**src/rtl/mbist_fail_logger.sv**
```systemverilog
// MBIST fail logger: counts compare mismatches and logs them in a show-ahead FIFO.
// Optional macro MBIST_FAIL_BITMAP_EN enables the accumulated FAIL_BITS register.
module mbist_fail_logger #(
  parameter int DEPTH = 8,
  parameter int AW    = 8,
  parameter int DW    = 8
) (
  input  logic          CLK,
  input  logic          RESET,
  input  logic          CMP_VALID,
  input  logic [AW-1:0] CMP_ADDR,
  input  logic [DW-1:0] CMP_EXP,
  input  logic [DW-1:0] CMP_ACT,
  input  logic          CLEAR,
  input  logic          LOG_RD,
  output logic          LOG_VALID,
  output logic [AW-1:0] LOG_ADDR,
  output logic [DW-1:0] LOG_EXP,
  output logic [DW-1:0] LOG_ACT,
  output logic [7:0]    FAIL_CNT,
  output logic          FAIL,
  output logic          OVERFLOW,
  output logic [DW-1:0] FAIL_BITS
);

  localparam int            PW      = (DEPTH > 1) ? $clog2(DEPTH) : 1;
  localparam int            EW      = AW + 2 * DW;
  localparam logic [PW:0]   DEPTH_C = (PW + 1)'(DEPTH);

  // Handshake: an entry leaves the FIFO on a rising edge where LOG_RD=1 and
  // LOG_VALID=1; LOG_RD while LOG_VALID=0 is ignored. There is no back-pressure
  // on CMP_VALID: a mismatch arriving while full (and not popping) is dropped.

  logic [EW-1:0] mem_q [DEPTH];
  logic [PW-1:0] wr_ptr_q, wr_ptr_d;
  logic [PW-1:0] rd_ptr_q, rd_ptr_d;
  logic [PW:0]   count_q, count_d;
  logic [7:0]    fail_cnt_q, fail_cnt_d;
  logic          fail_q, fail_d;
  logic          overflow_q, overflow_d;

  logic          mismatch;
  logic          empty;
  logic          full;
  logic          pop;
  logic          push;
  logic          wr_en;
  logic [EW-1:0] head;

  assign mismatch = CMP_VALID && (CMP_EXP != CMP_ACT);
  assign empty    = (count_q == '0);
  assign full     = (count_q == DEPTH_C);
  assign pop      = LOG_RD && !empty;
  // A pop in the same cycle frees a slot, so a full FIFO still accepts the push.
  assign push     = mismatch && (!full || pop);
  assign wr_en    = push && !RESET && !CLEAR;

  always_comb begin
    wr_ptr_d   = wr_ptr_q;
    rd_ptr_d   = rd_ptr_q;
    count_d    = count_q;
    fail_cnt_d = fail_cnt_q;
    fail_d     = fail_q;
    overflow_d = overflow_q;
    if (CLEAR) begin
      wr_ptr_d   = '0;
      rd_ptr_d   = '0;
      count_d    = '0;
      fail_cnt_d = '0;
      fail_d     = 1'b0;
      overflow_d = 1'b0;
    end else begin
      if (push) wr_ptr_d = wr_ptr_q + PW'(1);
      if (pop)  rd_ptr_d = rd_ptr_q + PW'(1);
      case ({push, pop})
        2'b10:   count_d = count_q + (PW + 1)'(1);
        2'b01:   count_d = count_q - (PW + 1)'(1);
        default: count_d = count_q;
      endcase
      if (mismatch) begin
        fail_d = 1'b1;
        if (fail_cnt_q != 8'hFF) fail_cnt_d = fail_cnt_q + 8'd1;
        if (!push) overflow_d = 1'b1;
      end
    end
  end

  always_ff @(posedge CLK) begin
    if (RESET) begin
      wr_ptr_q   <= '0;
      rd_ptr_q   <= '0;
      count_q    <= '0;
      fail_cnt_q <= '0;
      fail_q     <= 1'b0;
      overflow_q <= 1'b0;
    end else begin
      wr_ptr_q   <= wr_ptr_d;
      rd_ptr_q   <= rd_ptr_d;
      count_q    <= count_d;
      fail_cnt_q <= fail_cnt_d;
      fail_q     <= fail_d;
      overflow_q <= overflow_d;
    end
  end

  // Storage needs no reset: LOG_* are gated by LOG_VALID.
  always_ff @(posedge CLK) begin
    if (wr_en) mem_q[wr_ptr_q] <= {CMP_ADDR, CMP_EXP, CMP_ACT};
  end

`ifdef MBIST_FAIL_BITMAP_EN
  logic [DW-1:0] fail_bits_q, fail_bits_d;

  always_comb begin
    fail_bits_d = fail_bits_q;
    if (CLEAR)         fail_bits_d = '0;
    else if (mismatch) fail_bits_d = fail_bits_q | (CMP_EXP ^ CMP_ACT);
  end

  always_ff @(posedge CLK) begin
    if (RESET) fail_bits_q <= '0;
    else       fail_bits_q <= fail_bits_d;
  end

  assign FAIL_BITS = fail_bits_q;
`else
  assign FAIL_BITS = '0;
`endif

  assign head      = mem_q[rd_ptr_q];
  assign LOG_VALID = !empty;
  assign LOG_ADDR  = LOG_VALID ? head[EW-1 -: AW]     : '0;
  assign LOG_EXP   = LOG_VALID ? head[2*DW-1 -: DW]   : '0;
  assign LOG_ACT   = LOG_VALID ? head[DW-1:0]         : '0;
  assign FAIL_CNT  = fail_cnt_q;
  assign FAIL      = fail_q;
  assign OVERFLOW  = overflow_q;

  a_count_bound: assert property (@(posedge CLK) disable iff (RESET) count_q <= DEPTH_C);
  a_fail_follows_cnt: assert property (@(posedge CLK) disable iff (RESET) (fail_cnt_q != 8'd0) == fail_q);

endmodule

```
**config.mk**
```make
export PLATFORM = asap7
export DESIGN_NAME = mbist_fail_logger
export DESIGN_NICKNAME = d
export VERILOG_FILES = /design/src/rtl/mbist_fail_logger.sv
export SDC_FILE = /design/constraint.sdc
export NUM_CORES = 1
export LEC_CHECK = 0
export BUFFER_PORTS_ARGS = -buffer_cell BUFx4_ASAP7_75t_R
export CAP_MARGIN = 10
export CORE_MARGIN = 2
export CORE_UTILIZATION = 55
export CORNER = TC
export CTS_CLUSTER_SIZE = 28
export DETAILED_ROUTE_END_ITERATION = 8
export PLACE_DENSITY = 0.78
export SYNTH_ARGS = -nofsm -noshare
export SYNTH_HDL_FRONTEND = slang
export SYNTH_SLANG_ARGS = --single-unit
```
**constraint.sdc**
```tcl
# times in ps, capacitances in fF
create_clock -name CLK -period 330 [get_ports CLK]
set_input_delay 49.5 -clock CLK [delete_from_list [all_inputs] [get_ports CLK]]
set_output_delay 49.5 -clock CLK [all_outputs]
set_load 0.5 [all_outputs]
```
---- Word level (Yosys, flattened, before mapping) ----
Memory sizes are Yosys's and may differ from the RTL's. A register that Yosys moved wholly into a read port is not among the register bits.
Cells that the tools add are included.
storage, ports and cells
  flip-flop bits (word level) ............. 20
  bits in writable memories ............... 192
  input port bits ......................... 29
  output and inout port bits .............. 43
  word-level logic and storage cells ...... 41
  memories kept ........................... 1
memories
  name   depth  width  rd ports  clocked after Yosys merged registers in  write ports  line  RTL
  mem_q  8      24     1         1                                        1            34    logic [EW-1:0] mem_q [DEPTH];
operators by class
  $add $sub $neg .......................... 5
  eq/ne operators ......................... 5
  multiplexer cells ....................... 8
  bitwise operators ....................... 1
  reduce and logical (&&, ||, !) cells .... 15
operators by type and width
  cell                                                  count
  two-way mux 8 bit                                     3
  adder 8 x 1 -> 8 bit (second input constant)          1
  inequality test 8 bit                                 1
  inequality test 8 bit (second input constant)         1
  case mux 4 bit (2 select lines)                       1
  adder 3 x 1 -> 3 bit (second input constant)          2
  two-way mux 3 bit                                     2
  logical AND 1 bit                                     5
  adder 4 x 1 -> 4 bit (second input constant)          1
  equality test 4 bit (second input constant)           1
  logical NOT 1 bit                                     4
  logical NOT 4 bit                                     1
  AND reduction 2 bit                                   2
  subtractor 4 x 1 -> 4 bit (second input constant)     1
  equality test 2 x 1 -> 1 bit (second input constant)  1
  equality test 2 bit (second input constant)           1
  two-way mux 1 bit                                     2
  nonzero test 2 bit                                    1
  OR reduction 2 bit                                    1
  logical OR 1 bit                                      1
  NOT 1 bit                                             1

---- Depth between registers and ports, before layout ----
Gate-level depths: netlist of the first run.
  word-level depth ........................ 9
  mapped depth ............................ 13
  mapped depth without buffers ............ 10

---- Worst setup path after synthesis of the first run ----
Ideal clock, no wire load.
  kind .................................... input to register
  start point ............................. input port CMP_EXP[7]
  end point ............................... register count_q[2]
  setup time .............................. 19.3 ps
  arrival time ............................ 349.9 ps
  required time ........................... 310.7 ps
  setup slack ............................. -39.3 ps
  stages on the path ...................... 13
  path buffers ............................ 3
  path through ............................ BUFx3 XOR2x2 OR4x1 BUFx6f OAI21x1 BUFx2 AND2x2 FAx1 INVx1 OA221x2 OA211x2 AO21x1 AO21x1
between the ends
  cells in the longest elaborated chain, start to end .. 5
  elaborated cells between the ends (all ways) .. 7
  those cells by class .................... 3 x eq/ne; 1 x mux; 3 x reduce/logical
RTL lines
  item                                                                          line  RTL
  start: declaration                                                            12    input logic [DW-1:0] CMP_EXP,
  inequality test 8 bit *                                                       50    assign mismatch = CMP_VALID && (CMP_EXP != CMP_ACT);
  logical AND 1 bit *                                                           50
  logical AND 1 bit *                                                           55    assign push = mismatch && (!full || pop);
  equality test 2 x 1 -> 1 bit / equality test 2 bit (equally long branches)    75    case ({push, pop})
  case mux 4 bit (2 select lines) / nonzero test 2 bit (equally long branches)  -
  end signal: assignment                                                        99    count_q <= count_d;
  end: declaration                                                              37    logic [PW:0] count_q, count_d;
Every way passes the cells marked *; elsewhere a longest branch is shown, timed or not.
A chain may end at the register's enable or synchronous reset.

==> results of run 1 <==
area by class of cell:
type                    instances  area (sq um)
repair buffers                165          20.3
well taps                     122          3.56
inverters                     214          9.39
multi-input cells             753          72.0
clock buffers                  44          6.33
fillers                      1391           101
flip-flops and latches        215          62.7
clock inverters                 1        0.0729
tie cells                       8         0.350
sequential cells by signal (all words and copies together) (netlist names), named ones only:
| register | count |
|---|---|
| FAIL | 1 |
| FAIL_CNT | 8 |
| OVERFLOW | 1 |
| count_q | 4 |
| mem_q | 192 |
| rd_ptr_q | 3 |
| wr_ptr_q | 3 |
power breakdown:
part / total (mW) / internal, mW / leakage (nW) / switching [mW]
sequential: 0.882 / 0.856 / 47.7 / 0.0259
combinational: 0.280 / 0.155 / 132 / 0.126
clock: 0.628 / 0.354 / 8.35 / 0.274
cell usage in the layout, fill, tap and decap left out, types with 7 or more instances in the layout:
| cell type | synthesis | final |
|---|---|---|
| TIELOx1 | 1 | 8 |
| BUFx4 | 0 | 57 |
| OR3x1 | 52 | 52 |
| OA21x2 | 8 | 8 |
| BUFx4f | 4 | 12 |
| BUFx12f | 5 | 9 |
| BUFx3 | 17 | 49 |
| OR4x1 | 7 | 7 |
| BUFx8 | 0 | 24 |
| OA211x2 | 102 | 102 |
| INVx1 | 214 | 213 |
| AO21x1 | 199 | 199 |
| BUFx6f | 12 | 20 |
| NAND2x1 | 98 | 95 |
| AND2x2 | 10 | 9 |
| AND3x1 | 224 | 223 |
| BUFx2 | 89 | 25 |
| DFFHQNx1 | 215 | 214 |
| XOR2x2 | 9 | 9 |
| NAND2x2 | 8 | 11 |
critical path: stages (launching register included):
cell	delay, ps
DFFHQNx3	79
BUFx12f	29
BUFx12f	30
OA211x2	35
OR3x1	29
AND3x1	20
BUFx4	26
worst max-delay path by stage:
stage                           from                       to  slack, ps  depth (start not counted)
final                      flip-flop               LOG_EXP[3]        -80                          6
after global routing       flip-flop               LOG_EXP[4]        -89                          7
after detailed placement  CMP_ACT[2]  count_q[2]$_SDFFE_PP0P_        -15                         11
after CTS                  flip-flop               LOG_EXP[0]        -78                          7
after global placement    CMP_EXP[6]   mem_q[1][20]$_DFFE_PP_        -12                          8
after floorplan           CMP_EXP[1]  count_q[2]$_SDFFE_PP0P_        -22                         13
cells by family (layout without fill, tap and decap cells):
kind of cell / after synthesis / count (layout) / share of synthesized area (%)
AO/OA/AOI/OAI: 325 / 325 / 21.0
XOR/XNOR: 12 / 12 / 1.24
adder cells (fa/ha/maj): 1 / 1 / 0.131
buffers and inverters: 341 / 424 / 13.4
flip-flops: 215 / 215 / 40.4
other: 1 / 8 / 0.0282
AND/OR/NAND/NOR: 415 / 415 / 23.9
what timing repair did:
item | in CTS | in global routing
hold endpoints to repair | 69 | 0
setup buffers | 6 | 2
pin swaps | 6 | 5
resized for setup | 38 | 19
setup endpoints to repair | 48 | 70
hold buffers | 12 | 0
cloned | 13 | 4
per-layer routing:
metal,share of wire [%],vias to the layer above
M1,-,4481
M2,34,6316
M3,47,958
M4,16,68
M5,2.2,0
M6,0,0
M7,0,-
==> flow_metrics.tcl, run 1 <==
set metrics [dict create \
    setup_viol 24 \
    grt_util_m3_pct 20.2 \
    min_from "LOG_RD" \
    fin_nets 1414 \
    grtUsagem2_pct 24.4 \
    stdcell_count 1522 \
    synth.yosys.seq_area_share_pct 40.4 \
    max_cap_violations 0 \
    clk_path_buf_depth 3 \
    fp.dieH_um 20.8 \
    cts_sinks 215 \
    totalPowerFinal_mw 1.79 \
    r2r_end "mem_q[0][17]$_DFFE_PP_" \
    ff2ff_path_depth 7 \
    dp_cells 1441 \
    cp.required_ps 281 \
    worstSetupEndpointType "output port" \
    wl_m2_um 1290 \
    p_leak_nw 188 \
    gp_congestion 0.554 \
    root_buffer "BUFx4" \
    holdWs_ps 5.14 \
    netlist_instances 1310 \
    fin_util_pct 63.4 \
    vdd_ir_drop_max_mv 3.99 \
    postLayoutCellArea_sq_um 175 \
    synth.top_cell.area_share_pct 40.4 \
    synth-main-ff-cell "DFFHQNx1" \
    synth_cell_type_count 30 \
    n_antenna_cell 0 \
    synthArstFlopShare_pct 0 \
    fin_crit_ps 410 \
    setup_tns_ps -1797 \
    synth_most_common_cell "AND3x1" \
    layout_setup_ws_ps -79.9 \
    hold_path_depth 4 \
    route.m3.wl_um 1770 \
    busiest_layer "M2" \
    io_pins 72 \
    wl_per_cell_um 2.45 \
    first_global_vias 10505 \
    pwr_density_cell_nw_per_um2 10200 \
    synth.avg_cell_area_sq_um 0.119 \
    die_x_um 20.8 \
    worstSetupStartpointType "flip-flop" \
    grt_overflow 0 \
    relSlewSlack_pct 71.5 \
    antenna_violating_nets_post_route 0 \
    place_ws_ps -15.5 \
    routed_via_density 7.77 \
    failed_checks "setup timing" \
    cts_tree "built" \
    die-area_sq_um 433 \
    gr-usage-m4_pct 2.24 \
    synthTopCellsByCount "AND3x1 (224), DFFHQNx1 (215), INVx1 (214)" \
    io_buffers 63 \
    yosysWarnings 1 \
    clkLatencyLatePin_ps 100 \
    cts-buffers-inserted 27 \
    outcome "finished, violations left" \
    firstDrtPassIters 4 \
    rows 61 \
    path_clk_slew_ps 16 \
    track_usage_pct 10.0 \
    yosys.area.top_type "DFFHQNx1" \
    min_to "count_q[3]$_SDFFE_PP0P_" \
    cp.arrival_ps 360 \
    clock.fmax_mhz 2440 \
    h-tree-depth 1 \
    dpl.hpwl_um 2140 \
    hold_class "input port to flip-flop" \
    ff2ff_setup_slack_ps 5 \
    synth_area_sq_um 155 \
    area_growth_pct 12.5 \
    critical_path_class "flip-flop to output port" \
    via_count 11823 \
    drt-total-wl_um 3730 \
    dr_wl_m4_um 592 \
    drc 0 \
    fin_worst_skew_ps 8.79 \
    r2r_start "count_q[2]$_SDFFE_PP0P_" \
    finalMaxSlewViolations 0 \
    place_area_sq_um 161 \
    drt-initial-drc-count 403 \
    initial_core_util_pct 56.3 \
    grt_pass1_wl_um 5650 \
    worst_slew_pin_slew_ps 91.3 \
    drive_gt1_share_pct 25.8 \
    grt_max_degree 51 \
    rsz0062_at_grt "true" \
    synth.area.top_cells "DFFHQNx1 (40%), AND3x1 (13%), AO21x1 (11%)" \
    hold_viol_final 0 \
    core_sq_um 276 \
    period_share_pct 124 \
    cp_max_fo 20 \
    ys_ff_latch 215 \
]
Power figures use the tool's default switching activity.
==> run 2: changes to the inputs <==
- PLACE_DENSITY: 0.78 -> 0.81
- RECOVER_POWER: default -> 50
==> run 2 against run 1 <==
The flow still finishes with violations (setup timing). Total power down 1.5%. Sequential power about the same. Setup slack better by 0.32 ps. Design area down 0.35%.
==> flow_metrics.tcl, run 2 (same netlist as run 1, synthesis figures left out) <==
set metrics [dict create \
    internal_power_mw 1.34 \
    dpl.hpwl_um 2190 \
    postLayoutCellArea_sq_um 174 \
    grt_overflow 0 \
    r2r_start "count_q[2]$_SDFFE_PP0P_" \
    clk_path_buf_depth 3 \
    n_fill_cell 1372 \
    die-area_sq_um 433 \
    cts-buffers-inserted 26 \
    path_cells "BUFx12f, BUFx12f, NAND2x1, OA211x2, OR3x1, AND3x1, BUFx4" \
    initial_core_util_pct 56.3 \
    drt-total-wl_um 3620 \
    largest_reg_flops 192 \
    worst_slew_pin_slew_ps 112 \
    critPathMaxStageDelay_ps 73 \
    cp_slowest_cell "DFFHQNx3" \
    route.m3.wl_um 1760 \
    ff2ff_setup_slack_ps -16 \
    ff_latch_area_sq_um 62.7 \
    cts_sinks 215 \
    drc 0 \
    worstSetupStartpointType "flip-flop" \
    rows 61 \
    fin_crit_ps 410 \
    grt_max_degree 66 \
    layout_setup_ws_ps -79.6 \
    gp_congestion 0.561 \
    path_clk_slew_ps 16 \
    crit_family "buffers and inverters" \
    failed_checks "setup timing" \
    io_pins 72 \
    firstDrtPassIters 4 \
    rsz0062_at_grt "true" \
    setup_viol 88 \
    hold_class "input port to flip-flop" \
    clkLatencyLatePin_ps 100 \
    min_from "CMP_VALID" \
    fin_worst_skew_ps 9.44 \
    mostFrequentLayoutCells "AND3x1 (220), DFFHQNx1 (214), INVx1 (212)" \
    p_sw_mw 0.418 \
    n_antenna_cell 0 \
    cp.arrival_ps 360 \
    place_area_sq_um 162 \
    grt_pass1_wl_um 5550 \
    area_growth_pct 12.1 \
    outcome "finished, violations left" \
    h-tree-depth 1 \
    antenna_violating_nets_post_route 0 \
    wl_per_cell_um 2.38 \
    root_buffer "BUFx4" \
    totalPowerFinal_mw 1.76 \
    finalMaxSlewViolations 0 \
    fin_util_pct 63.1 \
    seqPwrFrac_pct 50.0 \
    max_cap_violations 0 \
    cp_common_cell "BUFx12f" \
    p_clk_share_pct 34.2 \
    vdd_ir_drop_max_mv 3.35 \
    hold_viol_final 0 \
    cp_max_fo 21 \
    wl_m2_um 1200 \
    io_buffers 63 \
    track_usage_pct 9.79 \
    cts_tree "built" \
    die_x_um 20.8 \
    multiInputGateArea_sq_um 72.1 \
    worstSetupEndpointType "output port" \
    p_leak_nw 186 \
    setup_tns_ps -2173 \
    place_ws_ps -8.19 \
    core_sq_um 276 \
    fp.dieH_um 20.8 \
    p_comb_share_pct 15.7 \
    relSlewSlack_pct 64.9 \
    drive_gt1_share_pct 25.9 \
    period_share_pct 124 \
    fin_nets 1411 \
    dr_wl_m4_um 574 \
    top_register "mem_q" \
    via_count 11628 \
    clock.fmax_mhz 2440 \
    drt-initial-drc-count 363 \
    routed_via_density 7.66 \
    first_global_vias 10530 \
    pwr_density_cell_nw_per_um2 10100 \
    path_buf_inv 3 \
    critical_path_class "flip-flop to output port" \
    cp.required_ps 281 \
    switching_share_pct 23.7 \
    final_common_cell "AND3x1" \
]
-- run 2: cell type report --
class	instances	share of cell area, %
Sequential cell	215	36.0
Multi-Input combinational cell	753	41.4
Inverter	214	5.41
Tap cell	122	2.04
Timing Repair Buffer	163	11.4
Tie cell	8	0.201
Clock buffer	43	3.48
-- run 2: final timing paths --
kind / endpoint / cells after the start
setup / recovery: LOG_EXP[6] / 7
hold / removal: FAIL$_SDFFE_PP0P_ / 3
setup reg to reg: mem_q[2][19]$_DFFE_PP_ / 7
hold reg to reg: OVERFLOW$_SDFFE_PP0P_ / 1
-- run 2: per-stage QoR --
step,hold slack [ps],cells
2_1_floorplan,51.9,1317
3_3_place_gp,53.9,1441
3_5_place_dp,54.2,1441
4_1_cts,2.45,1513
5_1_grt,-0.0411,1518
6_report,6.01,1518
-- run 2: worst reg2reg max path, stage by stage (launching register included) --
cell and delay, ps:
DFFHQNx1 55, BUFx2 30, NAND3x1 27, OA21x2 37, OA211x2 44, BUFx5 65
AND3x1 52, AO21x1 18
-- run 2: power by group through the flow --
stage               sequential (mW)  combinational, mW  clock [mW]
finish                        0.882              0.277       0.603
global route                  0.883              0.290       0.629
CTS                           0.882              0.274       0.602
detailed placement            0.906              0.253           0
global placement              0.906              0.250           0
floorplan                     0.904              0.208           0
-- run 2: what timing repair did --
action,in CTS,in global routing
gates resized for setup,39,12
hold endpoints to repair,66,0
pin swaps,25,2
cloned,11,1
setup buffers,7,4
setup endpoints to repair,25,71
hold buffers,11,0
-- run 2: routing by layer --
| metal | share of wire, % | GRT usage, % | vias to the layer above |
|---|---|---|---|
| M1 | - | - | 4474 |
| M2 | 33 | 23.0 | 6129 |
| M3 | 49 | 20.2 | 939 |
| M4 | 16 | 2.48 | 86 |
| M5 | 2.3 | 1.61 | 0 |
| M6 | 0 | 0 | 0 |
| M7 | 0 | 0 | - |
==> run 3: changes to the inputs <==
- CTS_BUF_LIST: default -> BUFx8_ASAP7_75t_R BUFx16f_ASAP7_75t_R
- SKIP_CTS_REPAIR_TIMING: default -> 1
==> run 3 against run 2 <==
The flow still finishes with violations (setup timing). Wire length is 4.3% lower. Critical endpoint is now LOG_ADDR[2]. Global-route usage down 0.53 points. Maximum frequency is 3.0% higher. Total power decreased by 1.5%. Via count is 1.5% lower. Hold slack better by 9.7 ps. Clock-buffer cell count fell by 13. Highest routed layer is now M6. Setup slack gained 12 ps. Core utilization is 1.4 points lower. Design area down 2.3%. First-iteration DRC count decreased by 9.4%. Sequential power is essentially flat.
==> flow_metrics.tcl, run 3 (same netlist as run 1, synthesis figures left out) <==
set metrics [dict create \
    grt_max_degree 73 \
    failed_checks "setup timing" \
    vdd_ir_drop_max_mv 3.76 \
    setup_viol 77 \
    route.m3.wl_um 1660 \
    n_antenna_cell 0 \
    gp_congestion 0.561 \
    routed_via_density 7.65 \
    relSlewSlack_pct 64.3 \
    grt_pass1_wl_um 5290 \
    hold_class "input port to flip-flop" \
    area_growth_pct 9.54 \
    mostFrequentLayoutCells "INVx1 (225), AND3x1 (224), DFFHQNx1 (214)" \
    drt-total-wl_um 3460 \
    layout_setup_ws_ps -67.6 \
    rows 61 \
    drt-initial-drc-count 329 \
    h-tree-depth 1 \
    initial_core_util_pct 56.3 \
    root_buffer "BUFx8" \
    largest_reg_flops 192 \
    wl_m2_um 1180 \
    final_common_cell "INVx1" \
    fin_util_pct 61.7 \
    grt_overflow 0 \
    cp_max_fo 30 \
    p_leak_nw 177 \
    fp.dieH_um 20.8 \
    pwr_density_cell_nw_per_um2 10200 \
    firstDrtPassIters 4 \
    place_area_sq_um 162 \
    top_register "mem_q" \
    outcome "finished, violations left" \
    max_cap_violations 0 \
    track_usage_pct 9.26 \
    ff2ff_setup_slack_ps -14 \
    drc 0 \
    cts-buffers-inserted 26 \
    postLayoutCellArea_sq_um 170 \
    first_global_vias 10228 \
    place_ws_ps -8.19 \
    fin_worst_skew_ps 7.31 \
    via_count 11449 \
    clk_path_buf_depth 3 \
    finalMaxSlewViolations 0 \
    cts_tree "built" \
    drive_gt1_share_pct 23.3 \
    rsz0062_at_grt "true" \
    die_x_um 20.8 \
    fin_nets 1389 \
    dpl.hpwl_um 2190 \
    dr_wl_m4_um 538 \
    cp.required_ps 281 \
    period_share_pct 120 \
    critical_path_class "flip-flop to output port" \
    cts_sinks 215 \
    die-area_sq_um 433 \
    hold_viol_final 0 \
    fin_crit_ps 398 \
    cp.arrival_ps 348 \
    wl_per_cell_um 2.32 \
    worst_slew_pin_slew_ps 114 \
    antenna_violating_nets_post_route 0 \
    io_pins 72 \
    clock.fmax_mhz 2510 \
    core_sq_um 276 \
    io_buffers 63 \
    worstSetupEndpointType "output port" \
    clkLatencyLatePin_ps 83 \
    worstSetupStartpointType "flip-flop" \
    path_clk_slew_ps 15 \
]
-- run 3: cell types whose count changed in the layout (fill, tap and decap cells not counted) --
cell,previous run,this run
BUFx16f,4,2
BUFx10,1,2
BUFx4f,12,4
BUFx8,24,29
BUFx2,32,6
NAND2x1,93,96
BUFx24,2,1
AND3x1,220,224
NAND2x2,13,10
AND3x2,4,0
INVx1,212,225
BUFx12f,10,4
BUFx6f,26,24
BUFx4,57,61
-- run 3: worst paths after layout --
path | cells after the start | to | startpoint
hold / removal | 3 | mem_q[4][23]$_DFFE_PP_ | CMP_ADDR[7]
hold reg to reg | 1 | OVERFLOW$_SDFFE_PP0P_ | OVERFLOW$_SDFFE_PP0P_
setup reg to reg | 7 | mem_q[2][21]$_DFFE_PP_ | count_q[1]$_SDFFE_PP0P_
setup / recovery | 6 | LOG_ADDR[2] | flip-flop
-- run 3: metrics by stage --
stage	std cells	hold WS, ps	total power [mW]	setup TNS [ps]
after floorplan	1317	51.9	1.11	-22.1
after global placement	1441	53.9	1.16	-307
after detailed placement	1441	54.2	1.16	-608
after CTS	1484	13.2	1.73	-1492
after global routing	1496	12.4	1.78	-2736
final	1496	15.7	1.74	-1800
-- run 3: area by class of cell --
class / instances / area [sq um]
Fill cell: 1419 / 106
Multi-Input combinational cell: 753 / 71.9
Sequential cell: 215 / 62.7
Timing Repair Buffer: 141 / 16.2
Inverter: 214 / 9.42
Clock buffer: 30 / 5.39
Tap cell: 122 / 3.56
Clock inverter: 13 / 0.569
Tie cell: 8 / 0.350
-- run 3: power breakdown --
group          total [mW]  internal, mW  switching [mW]
combinational       0.263         0.145           0.118
clock               0.592         0.323           0.268
sequential          0.882         0.856          0.0260
total                1.74          1.32           0.413
-- run 3: metal layers --
layer	track usage [%]	share of wire (%)	vias to the layer above
M7	0	0	-
M6	0	0.058	0
M5	1.54	2.4	2
M4	2.36	16	75
M3	18.9	48	915
M2	22.0	34	6027
M1	-	-	4430
-- run 3: worst max-delay path: stages (launching register included) --
cell      delay (ps)
DFFHQNx3          82
BUFx12f           29
BUFx12f           24
OA211x2           41
OR3x1             32
AND3x1            19
BUFx4             25
